==> config.mk <==
export PLATFORM = asap7
export DESIGN_NAME = mm_exp_seq
export DESIGN_NICKNAME = d
export VERILOG_FILES = /design/src/rtl/mm_pkg.sv /design/src/rtl/mm_exp_seq.sv
export SDC_FILE = /design/constraint.sdc
export NUM_CORES = 2
export LEC_CHECK = 0
export BUFFER_PORTS_ARGS = -buffer_cell BUFx2_ASAP7_75t_R
export CORE_AREA = 0.8 0.8 59.7 59.9
export CORNER = BC
export DETAILED_ROUTE_END_ITERATION = 12
export DIE_AREA = 0 0 60.5 60.7
export PLACE_DENSITY = 0.48
export SLEW_MARGIN = 30
export SYNTH_ARGS = -nofsm -noshare
export SYNTH_HDL_FRONTEND = slang
export SYNTH_SLANG_ARGS = --single-unit
==> constraint.sdc <==
# times in ps, capacitances in fF
create_clock -name i_clk -period 310 [get_ports i_clk]
set_clock_uncertainty 20 [all_clocks]
set_input_delay 62 -clock i_clk [delete_from_list [all_inputs] [get_ports i_clk]]
set_output_delay 62 -clock i_clk [all_outputs]
set_load 10 [all_outputs]
==> src/rtl/mm_pkg.sv <==
// mm_pkg: shared constants and FSM state encoding for the Montgomery exponentiation sequencer.
// Latency: n/a (declarations only).
// Backpressure: n/a.
package mm_pkg;

   // Operand width and field modulus q = 2^255 - 19, with Montgomery radix R = 2^255.
   localparam int DATA_W = 255;
   localparam logic [DATA_W-1:0] Q =
      255'h7fffffff_ffffffff_ffffffff_ffffffff_ffffffff_ffffffff_ffffffff_ffffffed;
   // R mod q, i.e. the value 1 expressed in Montgomery form.
   localparam logic [DATA_W-1:0] R_MOD_Q = 255'd19;

   // Sequencer states.
   localparam logic [2:0] ST_IDLE      = 3'd0;
   localparam logic [2:0] ST_SQR_ISSUE = 3'd1;
   localparam logic [2:0] ST_SQR_WAIT  = 3'd2;
   localparam logic [2:0] ST_MUL_ISSUE = 3'd3;
   localparam logic [2:0] ST_MUL_WAIT  = 3'd4;
   localparam logic [2:0] ST_DONE      = 3'd5;

endpackage

==> src/rtl/mm_exp_seq.sv <==
// mm_exp_seq: base^exp in the Montgomery domain, left-to-right square-and-multiply on one external MM unit.
// Latency: EXP_W squarings + popcount(exp) multiplies, each 1 issue cycle + MM latency, plus start and DONE cycles.
// Backpressure: none; one MM op outstanding, waits indefinitely for i_mm_valid; i_start ignored while busy.
module mm_exp_seq #(
   parameter int DATA_W = 255,
   parameter int EXP_W  = 255
) (
   input  logic              i_clk,
   input  logic              i_rst_n,
   input  logic              i_start,
   input  logic [DATA_W-1:0] i_base,
   input  logic [EXP_W-1:0]  i_exp,
   input  logic [DATA_W-1:0] i_one_mont,
   output logic              o_busy,
   output logic              o_done,
   output logic [DATA_W-1:0] o_result,
   output logic              o_mm_valid,
   output logic [DATA_W-1:0] o_mm_x,
   output logic [DATA_W-1:0] o_mm_y,
   input  logic              i_mm_valid,
   input  logic [DATA_W-1:0] i_mm_result
);
   import mm_pkg::*;

   localparam int IDX_W = (EXP_W > 1) ? $clog2(EXP_W) : 1;

   logic [2:0]        r_state;
   logic [DATA_W-1:0] r_acc;
   logic [DATA_W-1:0] r_base;
   logic [EXP_W-1:0]  r_exp;
   logic [IDX_W-1:0]  r_idx;
   logic [DATA_W-1:0] r_result;

   logic w_bit;
   logic w_idx_zero;
   logic w_mul_phase;

   // Current exponent bit and end-of-exponent detection; the index never decrements past zero.
   assign w_bit       = r_exp[r_idx];
   assign w_idx_zero  = (r_idx == '0);
   assign w_mul_phase = (r_state == ST_MUL_ISSUE) || (r_state == ST_MUL_WAIT);

   // Operands come straight from state registers, which only change on a response,
   // so they stay stable from issue until the MM unit answers.
   assign o_busy     = (r_state != ST_IDLE);
   assign o_done     = (r_state == ST_DONE);
   assign o_result   = r_result;
   assign o_mm_valid = (r_state == ST_SQR_ISSUE) || (r_state == ST_MUL_ISSUE);
   assign o_mm_x     = r_acc;
   assign o_mm_y     = w_mul_phase ? r_base : r_acc;

   // Square-and-multiply sequencer; the final product is latched into r_result on the way
   // into DONE so the result is already valid during the done pulse.
   always_ff @(posedge i_clk or negedge i_rst_n) begin
      if (!i_rst_n) begin
         r_state  <= ST_IDLE;
         r_acc    <= '0;
         r_base   <= '0;
         r_exp    <= '0;
         r_idx    <= '0;
         r_result <= '0;
      end else begin
         case (r_state)
            ST_IDLE: begin
               if (i_start) begin
                  r_acc   <= i_one_mont;
                  r_base  <= i_base;
                  r_exp   <= i_exp;
                  r_idx   <= IDX_W'(EXP_W - 1);
                  r_state <= ST_SQR_ISSUE;
               end
            end
            ST_SQR_ISSUE: begin
               r_state <= ST_SQR_WAIT;
            end
            ST_SQR_WAIT: begin
               if (i_mm_valid) begin
                  r_acc <= i_mm_result;
                  if (w_bit) begin
                     r_state <= ST_MUL_ISSUE;
                  end else if (!w_idx_zero) begin
                     r_idx   <= r_idx - IDX_W'(1);
                     r_state <= ST_SQR_ISSUE;
                  end else begin
                     r_result <= i_mm_result;
                     r_state  <= ST_DONE;
                  end
               end
            end
            ST_MUL_ISSUE: begin
               r_state <= ST_MUL_WAIT;
            end
            ST_MUL_WAIT: begin
               if (i_mm_valid) begin
                  r_acc <= i_mm_result;
                  if (!w_idx_zero) begin
                     r_idx   <= r_idx - IDX_W'(1);
                     r_state <= ST_SQR_ISSUE;
                  end else begin
                     r_result <= i_mm_result;
                     r_state  <= ST_DONE;
                  end
               end
            end
            ST_DONE: begin
               r_state <= ST_IDLE;
            end
            default: begin
               r_state <= ST_IDLE;
            end
         endcase
      end
   end

endmodule

==> results.toml <==
[worst_setup_path]
path_max_fanout = 26
critPathCaptureType = "register"
critical_path_required_ps = 370
critical_path_buf_inv_count = 5
rr_endpoint = "o_result[81]"
critPathSlowestCell = "DFFASRHQNx1_ASAP7_75t_R"
critical_path_class = "reg2reg"
critical_path.startpoint = "r_idx[0]"
setup.worst_path.end = "o_result[81]"
path_delay_family = "compound AO/OA/AOI/OAI gates"
path_cells = "BUFx6f, BUFx12f, NAND2x1, OA211x2, OR3x1, AO33x2, OR5x1, OA21x2, AND5x2, AO211x2, BUFx6f, BUFx3, BUFx12f, AND2x2, AO21x1"
critical_path.max_stage_delay_ps = 57
setup.reg_to_reg.worst_slack_ps = -103
cp-start-kind = "register"
register_to_register_path_depth = 15
timing.rr.start = "r_idx[0]"
worstPathArrival_ps = 473
critical_path_cell_count = 15

[power_and_ir_drop]
power_density_nw_per_um2 = 32100
p_comb_frac = 0.667
netSwitchingPower_mw = 19.56
seq_power_share = 0.210
post-layout-total-power_mw = 42.02
power.share.clock = 0.124
static-leakage-power_nw = 739.2
intPower_mw = 22.45
power.switching_fraction = 0.4656
ir_drop_uv = 38710

[cts]
root_buffer = "BUFx16f_ASAP7_75t_R"
cts.htree.levels = 2
numCtsBuffers = 61
cts.clk_slew.worst_paths_ps = 14
clock_latency_on_the_worst_skew_pair_ps = 94
cts_max_path_buffers = 3
cts.sink_count = 1031
cts_tree = "done"

[synth]
synthCells = 5533
sequential_fraction_of_the_synthesis_area = 0.5089
ys_warn_count = 1
syn_area_per_cell_um2 = 0.1388
synth-seq-cells = 1031
yosysUniqueCellTypes = 33
mappedNetlistArea_um2 = 768.1

[sta]
setup_total_negative_slack_ps = -56413
finalCritPeriodShare = 1.333
timing.hold.ws_ps = 6.356
maxSlewViolCount = 0
max-slew-margin-rel = 0.3532
max_freq_mhz = 2420
layout_min_cycle_time_ps = 413.2
max_slew.worst_pin.slew_ps = 207.0
rsz0062_at_grt = "yes"
hold_viol_final = 0
finalWorstSetupSlack_ps = -103.2
finalSetupViolCount = 1155

[global_route]
first_global_vias = 68630
overflow = 0
grt_use_total = 0.1355
grt_pass1_wl_mm = 56.42
pin_count_of_the_biggest_net_entering_global_routing = 94

[floorplan]
die_width_um = 60.50
coreArea_um2 = 3465
die-area_um2 = 3672
start_util = 0.2217
floorplan.die.height_um = 60.70
top_level_ports = 1792
floorplan.rows = 218

[run_status]
failing_checks = "setup timing"
outcome = "finished, violations left"

[layout]
final_cell_area_um2 = 1309
antennaDiodeCount = 0
area_growth_pct = 70.44
drive_above_1_share = 0.5951
final_cells = 12730
regArea_um2 = 390.8
filler_cell_count_in_the_final_layout = 16070
finalNetCount = 13040
utilization = 0.3779
multiInputGateArea_um2 = 323.9

[drt]
wirelength_mm = 46.07
vias_after_detailed_routing = 90550
drtPass1Iterations = 8
drc = 0
drt-wirelength-per-cell_um = 3.621
initialDrtViolationCount = 2089
ant_nets = 0
routed-wl-m4_mm = 8.012
m3_routed_wl_mm = 20.00
vias_per_cell = 7.116
routedLengthm2_mm = 14.69

[placement]
detailedPlace.worstSlack_ps = -96.92
placedInstanceArea_um2 = 986.0
post-place-cells = 9137
portBuffers = 1791
place_hpwl_mm = 34.57
place_congestion = 0.6700

[flow_run]
max_cap_viol_count = 0

[min_path]
timing.hold.worst.class = "in2reg"
logic make-up (layout without fill, tap and decap cells):
family	count (synthesis)	count (layout)	synth area share
buffers and inverters	1018	6524	0.07705
other	1	1031	0.00005695
AO/OA/AOI/OAI	1941	1941	0.2375
flip-flops	1031	1031	0.5089
AND/OR/NAND/NOR	1542	1542	0.1765
area by class of cell:
class	count	area share
multi-input combinational	3483	0.2474
sequential	1031	0.2986
clock inverter	24	0.003029
tap	656	0.01461
timing repair buffer	5811	0.3577
tie	1031	0.03445
clock buffer	89	0.02405
inverter	600	0.02020
cell usage in the layout, fill, tap and decap left out, types with 7 or more instances in the layout:
cell                        n
BUFx6f_ASAP7_75t_R        277
BUFx8_ASAP7_75t_R          15
BUFx3_ASAP7_75t_R         431
AND2x2_ASAP7_75t_R        523
BUFx12f_ASAP7_75t_R        66
INVx4_ASAP7_75t_R           7
BUFx24_ASAP7_75t_R         61
OR3x1_ASAP7_75t_R          33
DFFASRHQNx1_ASAP7_75t_R  1031
NAND2x1_ASAP7_75t_R       339
BUFx4f_ASAP7_75t_R         83
TIEHIx1_ASAP7_75t_R      1031
OAI21x1_ASAP7_75t_R         8
AO21x1_ASAP7_75t_R       1284
BUFx12_ASAP7_75t_R          9
OA211x2_ASAP7_75t_R        78
BUFx2_ASAP7_75t_R        4946
NAND2x2_ASAP7_75t_R        81
AO33x2_ASAP7_75t_R         22
NOR2x1_ASAP7_75t_R        514
INVx1_ASAP7_75t_R         597
OR4x1_ASAP7_75t_R          14
OA21x2_ASAP7_75t_R        525
AND3x1_ASAP7_75t_R         12
AND2x4_ASAP7_75t_R          8
sequential cells by signal (all words and copies together), names as in the netlist:
name,cells
o_result,255
o_mm_x,255
r_base,255
r_idx,8
r_exp,255
r_state,3
power by group through the flow:
stage	registers, mW	clock network (mW)	logic (mW)
final	8.81	5.20	28.0
after global routing	8.88	5.38	28.6
after CTS	8.74	5.24	26.9
after detailed placement	8.81	0	24.1
after global placement	8.82	0	24.1
after floorplan	8.58	0	17.8
Yosys cell counts:
| master | instances | share of area |
|---|---|---|
| AOI21x1_ASAP7_75t_R | 6 | 0.00091 |
| OA33x2_ASAP7_75t_R | 1 | 0.00019 |
| AO21x1_ASAP7_75t_R | 1285 | 0.15 |
| BUFx2_ASAP7_75t_R | 343 | 0.033 |
| BUFx6f_ASAP7_75t_R | 15 | 0.0028 |
| OAI21x1_ASAP7_75t_R | 8 | 0.0012 |
| BUFx3_ASAP7_75t_R | 45 | 0.0051 |
| AO32x1_ASAP7_75t_R | 1 | 0.00015 |
| AO211x2_ASAP7_75t_R | 1 | 0.00030 |
| AO22x1_ASAP7_75t_R | 3 | 0.00051 |
| OR2x2_ASAP7_75t_R | 6 | 0.00068 |
| BUFx4f_ASAP7_75t_R | 15 | 0.0023 |
| AND4x1_ASAP7_75t_R | 1 | 0.00013 |
| OR4x1_ASAP7_75t_R | 14 | 0.0019 |
| INVx1_ASAP7_75t_R | 598 | 0.034 |
| AO221x1_ASAP7_75t_R | 5 | 0.00095 |
| AO33x2_ASAP7_75t_R | 22 | 0.0042 |
| AND5x1_ASAP7_75t_R | 2 | 0.00030 |
| DFFASRHQNx1_ASAP7_75t_R | 1031 | 0.51 |
| OR3x1_ASAP7_75t_R | 33 | 0.0038 |
| OR5x1_ASAP7_75t_R | 3 | 0.00046 |
| AOI22x1_ASAP7_75t_R | 5 | 0.00095 |
| NOR3x2_ASAP7_75t_R | 1 | 0.00038 |
| NOR2x1_ASAP7_75t_R | 516 | 0.059 |
| AND3x1_ASAP7_75t_R | 13 | 0.0015 |
| NAND2x1_ASAP7_75t_R | 420 | 0.048 |
| AND2x2_ASAP7_75t_R | 532 | 0.061 |
| OA211x2_ASAP7_75t_R | 78 | 0.012 |
| OA21x2_ASAP7_75t_R | 525 | 0.070 |
| TIEHIx1_ASAP7_75t_R | 1 | 0.000057 |
| INVx3_ASAP7_75t_R | 2 | 0.00019 |
| AND3x4_ASAP7_75t_R | 1 | 0.00027 |
| OAI22x1_ASAP7_75t_R | 1 | 0.00019 |
worst min path at each step:
stage,start,endpoint,slack (ps),cells past startpoint
3_5_place_dp,r_exp[109],r_exp[109],34,2
6_report,i_one_mont[213],o_mm_x[213],6,4
3_3_place_gp,r_exp[17],r_exp[17],34,2
2_1_floorplan,i_rst_n,o_mm_x[0],25,0
5_1_grt,i_mm_result[42],o_result[42],-0.9,5
4_1_cts,i_exp[3],r_exp[3],-48,4
routing by layer:
metal | vias up | share of wire | global-route usage
M4 | 1880 | 0.17 | 0.08473
M7 | - | 0.0010 | 0.001585
M1 | 29770 | - | -
M5 | 83 | 0.069 | 0.05419
M3 | 9544 | 0.43 | 0.2432
M2 | 49250 | 0.32 | 0.2886
M6 | 22 | 0.0027 | 0.003145
timing repair:
action | in CTS | in global routing
resized for setup | 763 | 160
setup buffers | 14 | 34
cloned | 20 | 17
setup endpoints to repair | 557 | 1217
endpoints found under the hold margin | 1082 | 905
hold buffers | 1858 | 1537
pin swaps | 7 | 24
worst min-delay path, stage by stage:
cell                delay [ps]
BUFx2_ASAP7_75t_R           12
AND2x2_ASAP7_75t_R          14
AO21x1_ASAP7_75t_R          19
OA21x2_ASAP7_75t_R          21
Power figures use the tool's default switching activity.
